## src/rtl/ram_dp.sv

```systemverilog
// Purpose: true dual-port synchronous RAM, two independent read/write ports on one clock.
// Latency: 1 cycle from address/write-enable to dout_a/dout_b (write-first on own port).
// Backpressure: none; both ports accept an access every cycle.
//
// Ports:
//   clk            single clock, all activity on the rising edge
//   rst_n          synchronous active-low reset; clears outputs, blocks writes, keeps memory
//   din_a/b        write data for port A/B
//   we_a/b         write enable (1 = write, 0 = read)
//   addr_a/b       word address
//   dout_a/b       registered read data
//   collision      (RAM_DP_COLLISION_EN only) registered same-address-with-write flag
//
// Optional feature macro: RAM_DP_COLLISION_EN
//   Adds the collision output and a cross-port bypass so a reader at the address being
//   written by the other port sees the new data instead of the old word.

module ram_dp #(
  parameter int DATA_W = 5,
  parameter int ADDR_W = 4
) (
  input  logic              clk,
  input  logic              rst_n,
  input  logic [DATA_W-1:0] din_a,
  input  logic              we_a,
  input  logic [ADDR_W-1:0] addr_a,
  input  logic [DATA_W-1:0] din_b,
  input  logic              we_b,
  input  logic [ADDR_W-1:0] addr_b,
  output logic [DATA_W-1:0] dout_a,
  output logic [DATA_W-1:0] dout_b
`ifdef RAM_DP_COLLISION_EN
  ,
  output logic              collision
`endif
);

  localparam int DEPTH = 2 ** ADDR_W;

  // Shared storage; deliberately never reset or initialised.
  logic [DATA_W-1:0] ram [0:DEPTH-1];

  logic              same_addr;
  logic [DATA_W-1:0] rd_a;
  logic [DATA_W-1:0] rd_b;
  logic              wr_b_en;

  logic [DATA_W-1:0] dout_a_d, dout_a_q;
  logic [DATA_W-1:0] dout_b_d, dout_b_q;
`ifdef RAM_DP_COLLISION_EN
  logic              collision_d, collision_q;
`endif

  assign same_addr = (addr_a == addr_b);

  // Port A owns the word when both ports write the same address.
  assign wr_b_en = we_b && !(we_a && same_addr);

  // Stored (pre-edge) words; a reader sees these unless the bypass applies.
  assign rd_a = ram[addr_a];
  assign rd_b = ram[addr_b];

  always_comb begin
    dout_a_d = we_a ? din_a : rd_a;
    dout_b_d = we_b ? din_b : rd_b;
`ifdef RAM_DP_COLLISION_EN
    collision_d = same_addr && (we_a || we_b);
    // A reader at the other port's write address takes the data being written.
    if (!we_a && we_b && same_addr) dout_a_d = din_b;
    if (!we_b && we_a && same_addr) dout_b_d = din_a;
`endif
  end

  // Memory writes are suppressed during reset; contents survive it.
  always_ff @(posedge clk) begin
    if (rst_n) begin
      if (we_a)    ram[addr_a] <= din_a;
      if (wr_b_en) ram[addr_b] <= din_b;
    end
  end

  always_ff @(posedge clk) begin
    if (!rst_n) begin
      dout_a_q <= '0;
      dout_b_q <= '0;
    end else begin
      dout_a_q <= dout_a_d;
      dout_b_q <= dout_b_d;
    end
  end

`ifdef RAM_DP_COLLISION_EN
  always_ff @(posedge clk) begin
    if (!rst_n) collision_q <= 1'b0;
    else        collision_q <= collision_d;
  end

  assign collision = collision_q;
`endif

  assign dout_a = dout_a_q;
  assign dout_b = dout_b_q;

endmodule

```

## config.mk

```make
export PLATFORM = ihp-sg13g2
export DESIGN_NAME = ram_dp
export DESIGN_NICKNAME = d
export VERILOG_FILES = /design/src/rtl/ram_dp.sv
export SDC_FILE = /design/constraint.sdc
export NUM_CORES = 1
export LEC_CHECK = 0
export BUFFER_PORTS_ARGS = -buffer_cell sg13g2_buf_2
export CORE_MARGIN = 35
export CORE_UTILIZATION = 48
export DETAILED_ROUTE_END_ITERATION = 7
export PLACE_DENSITY = 0.79
export RECOVER_POWER = 50
export SYNTH_ARGS = -nofsm -noshare
export SYNTH_HDL_FRONTEND = slang
export SYNTH_SLANG_ARGS = --single-unit
```

## constraint.sdc

```tcl
create_clock -name clk -period 1.2 [get_ports clk]
set_input_delay 0.24 -clock clk [delete_from_list [all_inputs] [get_ports clk]]
set_output_delay 0.24 -clock clk [all_outputs]
set_load 0.01 [all_outputs]
```

Word-level counts from Yosys, hierarchy flattened --
Memory sizes are Yosys's and may differ from the RTL's. A register that Yosys moved wholly into a read port is not among the register bits. Cells that the tools add are included.
Operators by class: equal/unequal tests 1, multiplexer cells 7, reductions and logical operators 4
Operator list (count):
- $mux 1 | 6
- $mux 5 | 1
- $eq 4x4->1 | 1
- $logic_and 1x1->1 | 2
- $logic_not 1->1 | 2
Storage, ports and cells: flip-flop bits (word level) 5, memory bits (writable) 80, output and inout bits 10, word-level logic and storage cells 14, memories kept 1
Memories:
- ram | words 16, bits a word 5, rd ports 2, clocked after Yosys merged registers in 1, write ports 2, RTL line 41 | logic [DATA_W-1:0] ram [0:DEPTH-1];

Longest topological paths before layout --
Gate-level depths: netlist of run 1.
word-level depth 7, gate-level depth with buffers 9, mapped depth without buffers 5

Worst setup path before layout of run 1 --
Ideal clock, no wire load.
kind input to register, start point in addr_a[2], end point mem ram[2][2], library setup time 0.122 ns, arrival 1.071 ns, data required time 1.078 ns, path slack 0.007 ns, stages on the path 8, buffers on the path 3, path through buf_8 > nand3b_1 > buf_4 > nor2_1 > and2_1 > buf_4 > mux2_1 > mux2_1
RTL lines:
- start: declaration | RTL line 26 | input logic [ADDR_W-1:0] addr_a,
- end: declaration | RTL line 41

==> flow_metrics.env, run 1 <==
export IMPL_clk_latency_ps=310
export IMPL_cts_tree="built"
export IMPL_dr_pass1_iters=4
export IMPL_nets=986
export IMPL_syn_to_final_growth_pct=24.6
export IMPL_rsz0062_at_grt="false"
export IMPL_reg2reg_depth=5
export IMPL_syn_avg_cell_area_um2=16.3
export IMPL_synth_compound_area_share_pct=14.4
export IMPL_place_hpwl_um=23800
export IMPL_grt_pass1_vias=6137
export IMPL_cts_buffers_inserted=17
export IMPL_n_tap_cell=0
export IMPL_synthSimpleGateAreaFrac_pct=20.3
export IMPL_grt_usage_pct=7.80
export IMPL_report_final_slew_viol_count=0
export IMPL_post_drt_wl_per_cell_um=31.4
export IMPL_grt_start_max_net_pins=17
export IMPL_vias=6399
export IMPL_htreeDepth=4
export IMPL_clock_skew_ps=8.66
export IMPL_ir_drop_uv=12600
export IMPL_crit_path_end_kind="flop"
export IMPL_io_pins=32
export IMPL_rows=40
export IMPL_period_minus_slack_ps=1140
export IMPL_io_buffers=31
export IMPL_detail_route_antenna_nets=0
export IMPL_worstHoldPathType="input pin to flop"
export IMPL_synth_comb_area_leader="simple AND/OR/NAND/NOR gates"
export IMPL_yosysSeqAreaShare_pct=38.6
export IMPL_n_fill_cell=1195
export IMPL_rr_endpoint="dout_b[4]"
export IMPL_min_to="ram[1][2]"
export IMPL_gp_congestion=0.536
export IMPL_drt_total_wl_um=30300
export IMPL_path_max_fanout=5
export IMPL_synthCells=700
export IMPL_max_cap_violations=0
export IMPL_violations="fanout limit"
export IMPL_synth_cell_types=33
export IMPL_required_ps=1380
export IMPL_hp_start="din_b[2]"
export IMPL_synth_xor_area_share_pct=0.381
export IMPL_die_w_um=224
export IMPL_holdBufCountCts=0
export IMPL_viasPerCell=6.61
export IMPL_clock_fmax_ghz=0.880
export IMPL_clk_pin_slew_ps=30
export IMPL_slew_limit_headroom_pct=89.5
export IMPL_synth_seq_cells=90
export IMPL_synthMuxAreaShare_pct=18.3
export IMPL_root_buffer="buf_8"
export IMPL_grt_pass1_wl_um=45000
export IMPL_grt_overflow=0
export IMPL_cts_resized=0
export IMPL_cts_sinks=90
export IMPL_ys_flop_type="dfrbpq_1"
export IMPL_tns_ps=0
export IMPL_drive_gt1_share_pct=13.1
export IMPL_r2r_setup_slack_ps=140
export IMPL_yosysWarningCount=1
export IMPL_n_antenna_cell=0
export IMPL_die_area_um2=50300
export IMPL_drc=0
export IMPL_finalCritPeriodShare_pct=94.7
export IMPL_power_density_nw_per_um2=715
export IMPL_antenna_found_initial=0
export IMPL_tightestPinTransition_ps=262
export IMPL_initial_utilization_pct=49.0
export IMPL_cts_max_path_buffers=2
export IMPL_core_um2=23300
export IMPL_finalHoldViolCount=0
export IMPL_cts_setup_buffers=0
export IMPL_final_util_pct=61.1
export IMPL_first_iter_violations=589
export IMPL_worstReg2RegStart="ram[14][4]"
export IMPL_dp_cells=945
export IMPL_fin_cells=968
export IMPL_drv_fanout=1
export IMPL_setup_violations_final=0
export IMPL_syn_area_um2=11400
export IMPL_critPathKind="input pin to flop"
export IMPL_leakage_nw=664
export IMPL_status="finished, violations left"
export IMPL_fp_dieH_um=224
export IMPL_whs_path_depth=2
export IMPL_arrival_ps=1320
export IMPL_cp_start_kind="input pin"
export IMPL_hold_slack_ps=197
-- registers in the layout, summed over array words and instances (netlist names) --
register	flops
ram	80
dout_a	5
dout_b	5
-- critical path: stages --
cell	delay [ps]
buf_1	70
xnor2_1	130
and4_1	280
buf_1	140
a21oi_2	130
buf_4	120
a22oi_1	120
nand2_1	80
-- synthesized netlist by cell type (17+ instances only) --
cell | n | share of area, %
dfrbpq_1 | 90 | 39
o21ai_1 | 77 | 6.1
mux2_1 | 71 | 11
nand2_1 | 47 | 3.0
nor2_1 | 46 | 2.9
a21oi_1 | 37 | 2.9
a22oi_1 | 37 | 3.5
buf_1 | 28 | 1.8
nand3_1 | 28 | 2.2
buf_2 | 27 | 2.1
nor3_1 | 26 | 2.1
nand2b_1 | 22 | 1.7
mux4_1 | 21 | 7.0
and2_1 | 17 | 1.3
buf_4 | 17 | 2.2
nor2b_1 | 17 | 1.3
-- routing by layer --
layer	global-route usage (%)	vias to the layer above	wire length, µm
Metal5	0.0272	-	105
Metal4	0.869	8	2480
Metal3	12.4	377	13600
Metal2	18.6	2977	14200
Metal1	-	3037	-
-- final cells by class --
class | instances | area (µm²) | area share, %
clock buffers | 17 | 749 | 5.26
clock inverters | 6 | 32.7 | 0.229
inverters | 14 | 78.0 | 0.548
multi-input cells | 517 | 6070 | 42.7
flip-flops and latches | 90 | 4410 | 31.0
tie cells | 90 | 653 | 4.59
repair buffers | 234 | 2240 | 15.7
-- worst max-delay path by stage --
stage                      to  slack (ps)       from  depth (start not counted)
detailed placement  ram[3][0]        -190  addr_b[0]                          8
floorplan           ram[2][2]           7  addr_a[2]                          8
finish              ram[3][0]          60  addr_a[0]                          8
global route        ram[5][4]          10  addr_a[0]                          7
CTS                 ram[3][0]         100  addr_b[0]                          8
global placement    dout_a[1]        -150  addr_a[2]                          9
-- logic make-up (layout without fill, tap and decap cells) --
group                     count (synthesis)  count (layout)
xor gates and xnor gates                  3               3
and+or+nand+nor                         256             256
other                                     1              90
AOI/OAI and AO/OA                       166             166
buffers and inverters                    92             271
DFF                                      90              90
muxes                                    92              92
-- through the flow --
step / cell area (µm²) / total power [mW] / setup WS [ps]
floorplan: 12100 / 6.51 / 6.75
global placement: 13600 / 7.11 / -148
detailed placement: 13600 / 7.17 / -189
CTS: 14300 / 10.2 / 104
global route: 14200 / 10.5 / 13.8
finish: 14200 / 10.2 / 63.0
-- layout by cell type (no fill, tap or decap), types with 20 or more instances in the layout --
master / count
buf_4: 20
dfrbpq_1: 90
nor3_1: 27
nand3_1: 28
tiehi: 90
mux2_1: 71
o21ai_1: 77
buf_1: 141
buf_2: 55
nor2_1: 46
nand2_1: 48
a22oi_1: 37
nand2b_1: 22
a21oi_1: 39
mux4_1: 21
-- power by group --
group | switching (mW) | total (mW) | internal (mW)
clock network | 0.960 | 2.97 | 2.01
logic | 0.828 | 1.78 | 0.955
registers | 0.424 | 5.42 | 4.99
Power figures use the tool's default switching activity.
==> run 2: changes to the inputs <==
--- a/config.mk
+++ b/config.mk
@@ -9,7 +9,7 @@
 export CORE_MARGIN = 35
 export CORE_UTILIZATION = 48
 export DETAILED_ROUTE_END_ITERATION = 7
-export PLACE_DENSITY = 0.79
+export PLACE_DENSITY = 0.68
 export RECOVER_POWER = 50
 export SYNTH_ARGS = -nofsm -noshare
 export SYNTH_HDL_FRONTEND = slang
==> run 2 against run 1 <==
  * Clock skew decreased by 3.9 ps
  * Register-to-register slack improved by 80 ps
  * Highest routed layer unchanged
  * Flip-flop and latch count unchanged
  * Setup slack got worse by 5.0 ps
  * Critical path type unchanged
  * The run still ends with fanout limit unresolved
  * Sequential power about the same
  * Total power increased by 0.17%
  * Design area decreased by 0.96%
  * Clock power about the same
  * Sequential share of layout area increased by 0.30 points
  * Maximum frequency decreased by 0.43%
  * Non-clock buffer count decreased by 20
  * Final cell count decreased by 2.1%
==> flow_metrics.env, run 2 (same netlist as run 1, synthesis figures left out) <==
export IMPL_crit_path_end_kind="flop"
export IMPL_clk_latency_ps=300
export IMPL_n_antenna_cell=0
export IMPL_dr_wl_metal3_um=14300
export IMPL_drive_gt1_share_pct=12.3
export IMPL_grt_pass1_wl_um=45800
export IMPL_n_tap_cell=0
export IMPL_grt_pass1_vias=6214
export IMPL_holdBufCountCts=0
export IMPL_die_area_um2=50300
export IMPL_violations="fanout limit"
export IMPL_min_to="ram[10][4]"
export IMPL_antenna_found_initial=0
export IMPL_r2r_setup_slack_ps=220
export IMPL_period_minus_slack_ps=1140
export IMPL_grt_start_max_net_pins=17
export IMPL_cts_sinks=90
export IMPL_layout_common_cells="129 x buf_1, 90 x dfrbpq_1, 90 x tiehi, 77 x o21ai_1, 71 x mux2_1"
export IMPL_post_drt_wl_per_cell_um=32.4
export IMPL_regMostFlops="ram"
export IMPL_rsz0062_at_grt="false"
export IMPL_worstReg2RegStart="ram[4][0]"
export IMPL_finalCritPeriodShare_pct=95.2
export IMPL_first_iter_violations=502
export IMPL_largest_reg_flops=80
export IMPL_cp_start_kind="input pin"
export IMPL_power_density_nw_per_um2=723
export IMPL_vias=6358
export IMPL_gp_congestion=0.538
export IMPL_io_pins=32
export IMPL_htreeDepth=4
export IMPL_clk_pin_slew_ps=30
export IMPL_clock_fmax_ghz=0.876
export IMPL_final_util_pct=60.5
export IMPL_finalHoldViolCount=0
export IMPL_worstHoldPathType="input pin to flop"
export IMPL_drv_fanout=1
export IMPL_ir_drop_uv=15300
export IMPL_setup_violations_final=0
export IMPL_io_buffers=31
export IMPL_cts_max_path_buffers=2
export IMPL_hp_start="din_b[4]"
export IMPL_fp_dieH_um=224
export IMPL_detail_route_antenna_nets=0
export IMPL_wl_metal4_um=2410
export IMPL_initial_utilization_pct=49.0
export IMPL_cts_buffers_inserted=17
export IMPL_drc=0
export IMPL_arrival_ps=1330
export IMPL_wl_metal2_um=14000
export IMPL_die_w_um=224
export IMPL_required_ps=1390
export IMPL_cts_resized=0
export IMPL_reg2reg_depth=5
export IMPL_viasPerCell=6.71
export IMPL_grt_overflow=0
export IMPL_dr_pass1_iters=5
export IMPL_tightestPinTransition_ps=354
export IMPL_drt_total_wl_um=30800
export IMPL_leakage_nw=662
export IMPL_nets=966
export IMPL_root_buffer="buf_8"
export IMPL_syn_to_final_growth_pct=23.4
export IMPL_rows=40
export IMPL_cts_setup_buffers=0
export IMPL_grt_usage_pct=8.03
export IMPL_slew_limit_headroom_pct=85.9
export IMPL_place_hpwl_um=24600
export IMPL_final_common_cell="buf_1"
export IMPL_tns_ps=0
export IMPL_max_cap_violations=0
export IMPL_critPathKind="input pin to flop"
export IMPL_clock_skew_ps=4.80
export IMPL_core_um2=23300
export IMPL_rr_endpoint="dout_b[0]"
export IMPL_status="finished, violations left"
export IMPL_report_final_slew_viol_count=0
export IMPL_path_max_fanout=6
export IMPL_whs_path_depth=3
export IMPL_cts_tree="built"
-- run 2: area by class of cell --
class | instances | area, µm²
clock buffers | 17 | 749
clock inverters | 6 | 32.7
tie cells | 90 | 653
flip-flops and latches | 90 | 4410
fillers | 1250 | 9200
multi-input cells | 517 | 6070
repair buffers | 214 | 2110
inverters | 14 | 78.0
-- run 2: layer usage --
layer / share of wire [%] / global-route usage (%)
Metal5: 0.068 / 0
Metal4: 7.8 / 0.675
Metal3: 47 / 13.5
Metal2: 46 / 18.6
-- run 2: worst max path at each step --
stage / start / depth (start not counted) / end / slack, ps
5_1_grt: addr_b[3] / 8 / ram[14][0] / 9
4_1_cts: addr_b[2] / 8 / dout_b[4] / 120
3_5_place_dp: addr_b[2] / 8 / dout_b[4] / -210
3_3_place_gp: addr_b[2] / 8 / dout_b[4] / -200
6_report: addr_b[0] / 8 / ram[5][4] / 60
2_1_floorplan: addr_a[2] / 8 / ram[2][2] / 7
-- run 2: per-stage QoR --
stage | cells | setup WS, ps | instance area, µm² | total power [mW] | hold slack, ps
4_1_cts | 948 | 117 | 14200 | 10.2 | 166
5_1_grt | 948 | 8.94 | 14100 | 10.5 | 171
2_1_floorplan | 789 | 6.75 | 12100 | 6.51 | 273
3_3_place_gp | 925 | -204 | 13400 | 7.10 | 294
3_5_place_dp | 925 | -206 | 13400 | 7.19 | 302
6_report | 948 | 58.1 | 14100 | 10.2 | 188
-- run 2: report_power, final --
part	internal, mW	switching (mW)
clock network	2.01	0.970
logic	0.948	0.846
registers	4.99	0.419
-- run 2: worst max-delay path: stages --
cell	delay (ps)
buf_2	70
xnor2_1	100
and4_1	220
buf_8	100
nand2_1	150
buf_1	190
a21oi_1	130
a21o_1	130
==> run 3: changes to the inputs <==
--- a/config.mk
+++ b/config.mk
@@ -6,10 +6,12 @@
 export NUM_CORES = 1
 export LEC_CHECK = 0
 export BUFFER_PORTS_ARGS = -buffer_cell sg13g2_buf_2
+export CELL_PAD_IN_SITES_DETAIL_PLACEMENT = 0
+export CELL_PAD_IN_SITES_GLOBAL_PLACEMENT = 1
 export CORE_MARGIN = 35
 export CORE_UTILIZATION = 48
 export DETAILED_ROUTE_END_ITERATION = 7
-export PLACE_DENSITY = 0.68
+export PLACE_DENSITY = 0.78
 export RECOVER_POWER = 50
 export SYNTH_ARGS = -nofsm -noshare
 export SYNTH_HDL_FRONTEND = slang
==> constraint.sdc (replaced) <==
create_clock -name clk -period 1.3 [get_ports clk]
set_input_delay 0.26 -clock clk [delete_from_list [all_inputs] [get_ports clk]]
set_output_delay 0.26 -clock clk [all_outputs]
set_load 0.01 [all_outputs]
==> run 3 against run 2 <==
  * Hold slack better by 3.9 ps
  * Die area unchanged
  * Register-to-register slack about the same
  * First-iteration DRC count fell by 13%
  * Utilization is 0.76 points lower
  * Total power shrank 8.2%
  * The flow still finishes with violations (fanout limit)
  * Setup slack improved by 42 ps
  * Via count fell by 3.0%
  * Combinational power decreased by 10%
  * Clock skew grew 10 ps
  * Critical endpoint is now dout_b[2]
  * Non-clock buffer count fell by 9
  * Global-route usage is essentially flat
==> flow_metrics.env, run 3 (same netlist as run 1, synthesis figures left out) <==
export IMPL_path_cells="buf_1 -> buf_1 -> buf_1 -> and2_1 -> buf_2 -> nand3_1 -> o21ai_1 -> nor4_1 -> nor2_1"
export IMPL_place_hpwl_um=24700
export IMPL_rsz0062_at_grt="false"
export IMPL_cts_setup_buffers=0
export IMPL_grt_overflow=0
export IMPL_cts_resized=0
export IMPL_drive_gt1_share_pct=12.2
export IMPL_drv_fanout=1
export IMPL_max_cap_violations=0
export IMPL_max_stage_delay_ps=220
export IMPL_place_area_um2=13200
export IMPL_antenna_found_initial=0
export IMPL_final_common_cell="buf_1"
export IMPL_gp_congestion=0.528
export IMPL_total_power_mw=9.35
export IMPL_seq_power_share_pct=53.1
export IMPL_rows=40
export IMPL_htreeDepth=4
export IMPL_cts_sinks=90
export IMPL_dr_pass1_iters=4
export IMPL_slowest_stage="buf_1"
export IMPL_switchingPower_mw=2.03
export IMPL_critPathKind="input pin to flop"
export IMPL_n_antenna_cell=0
export IMPL_detail_route_antenna_nets=0
export IMPL_grt_pass1_vias=6236
export IMPL_cts_tree="built"
export IMPL_path_buf_inv=4
export IMPL_grt_usage_pct=8.04
export IMPL_cts_max_path_buffers=2
export IMPL_cp_top_family="buffers and inverters"
export IMPL_leakage_nw=664
export IMPL_fp_dieH_um=224
export IMPL_status="finished, violations left"
export IMPL_post_drt_wl_per_cell_um=32.5
export IMPL_clock_fmax_ghz=0.833
export IMPL_die_w_um=224
export IMPL_cts_buffers_inserted=17
export IMPL_clk_pin_slew_ps=30
export IMPL_fin_cells=939
export IMPL_clk_latency_ps=310
export IMPL_io_buffers=31
export IMPL_clock_skew_ps=14.8
export IMPL_crit_path_end_kind="flop"
export IMPL_viasPerCell=6.57
export IMPL_power_density_nw_per_um2=672
export IMPL_nets=957
export IMPL_slew_limit_headroom_pct=87.1
export IMPL_grt_start_max_net_pins=17
export IMPL_cp_start_kind="input pin"
export IMPL_period_minus_slack_ps=1200
export IMPL_ir_drop_uv=13500
export IMPL_required_ps=1490
export IMPL_drc=0
export IMPL_dr_wl_metal3_um=14800
export IMPL_initial_utilization_pct=49.0
export IMPL_crit_top_cell="buf_1"
export IMPL_finalHoldViolCount=0
export IMPL_syn_to_final_growth_pct=21.8
export IMPL_largest_reg_flops=80
export IMPL_path_max_fanout=8
export IMPL_dp_cells=916
export IMPL_swShare_pct=21.7
export IMPL_worstHoldPathType="input pin to flop"
export IMPL_core_um2=23300
export IMPL_vias=6166
export IMPL_root_buffer="buf_8"
export IMPL_first_iter_violations=435
export IMPL_die_area_um2=50300
export IMPL_tns_ps=0
export IMPL_wl_metal2_um=13900
export IMPL_drt_total_wl_um=30500
export IMPL_wl_metal4_um=1730
export IMPL_violations="fanout limit"
export IMPL_internal_power_mw=7.32
export IMPL_n_tap_cell=0
export IMPL_holdBufCountCts=0
export IMPL_tightestPinTransition_ps=323
export IMPL_io_pins=32
export IMPL_arrival_ps=1390
export IMPL_finalCritPeriodShare_pct=92.3
export IMPL_grt_pass1_wl_um=46000
export IMPL_setup_violations_final=0
export IMPL_regMostFlops="ram"
export IMPL_final_cell_area_um2=13900
export IMPL_p_comb_share_pct=17.3
export IMPL_pwr_share_clk_pct=29.6
export IMPL_report_final_slew_viol_count=0
export IMPL_layout_common_cells="126 x buf_1, 90 x dfrbpq_1, 90 x tiehi, 77 x o21ai_1, 71 x mux2_1"
## run 3: cell types whose count changed in the layout (fill, tap and decap cells not counted), sizes merged
| cell | previous run | this run |
|---|---|---|
| buf | 230 | 222 |
| dlygate4sd1 | 1 | 0 |
## run 3: cell type report
cell class / count / area (µm²)
tie: 90 / 653
timing repair buffer: 205 / 1910
clock inverter: 6 / 32.7
clock buffer: 17 / 749
inverter: 14 / 78.0
fill: 1277 / 9380
sequential: 90 / 4410
multi-input combinational: 517 / 6090
## run 3: final timing paths
kind	endpoint	cells after the start	slack (ps)	start
max	dout_b[2]	9	100	addr_b[3]
min	ram[4][0]	3	190	din_a[0]
max reg2reg	dout_b[1]	5	230	ram[0][1]
min reg2reg	ram[4][0]	2	310	ram[4][0]
## run 3: routing by layer
layer / GRT usage (%) / up-vias / part of all wire, %
Metal1: - / 2984 / -
Metal3: 14.1 / 285 / 49
Metal2: 18.1 / 2891 / 46
Metal4: 0.338 / 6 / 5.7
Metal5: 0 / - / 0.072
## run 3: power by group through the flow
stage | logic, mW | registers, mW | clock network [mW]
2_1_floorplan | 1.17 | 4.84 | 0
6_report | 1.61 | 4.97 | 2.77
4_1_cts | 1.60 | 4.96 | 2.80
3_5_place_dp | 1.59 | 4.99 | 0
5_1_grt | 1.75 | 5.02 | 2.92
3_3_place_gp | 1.56 | 4.97 | 0
## run 3: worst reg2reg max path: stages (launching register included)
cell	delay, ps
dfrbpq_1	210
mux4_1	190
nor2_1	60
nor4_1	290
nor4_1	130
nor2_1	70
## run 3: per-stage QoR
step                hold WS (ps)  setup slack (ps)  util (%)
finish                       192              99.6      59.8
global route                 161              76.1      59.8
CTS                          173               215      60.1
detailed placement           302             -83.2      56.7
global placement             292             -81.0      56.7
floorplan                    273              86.7         -
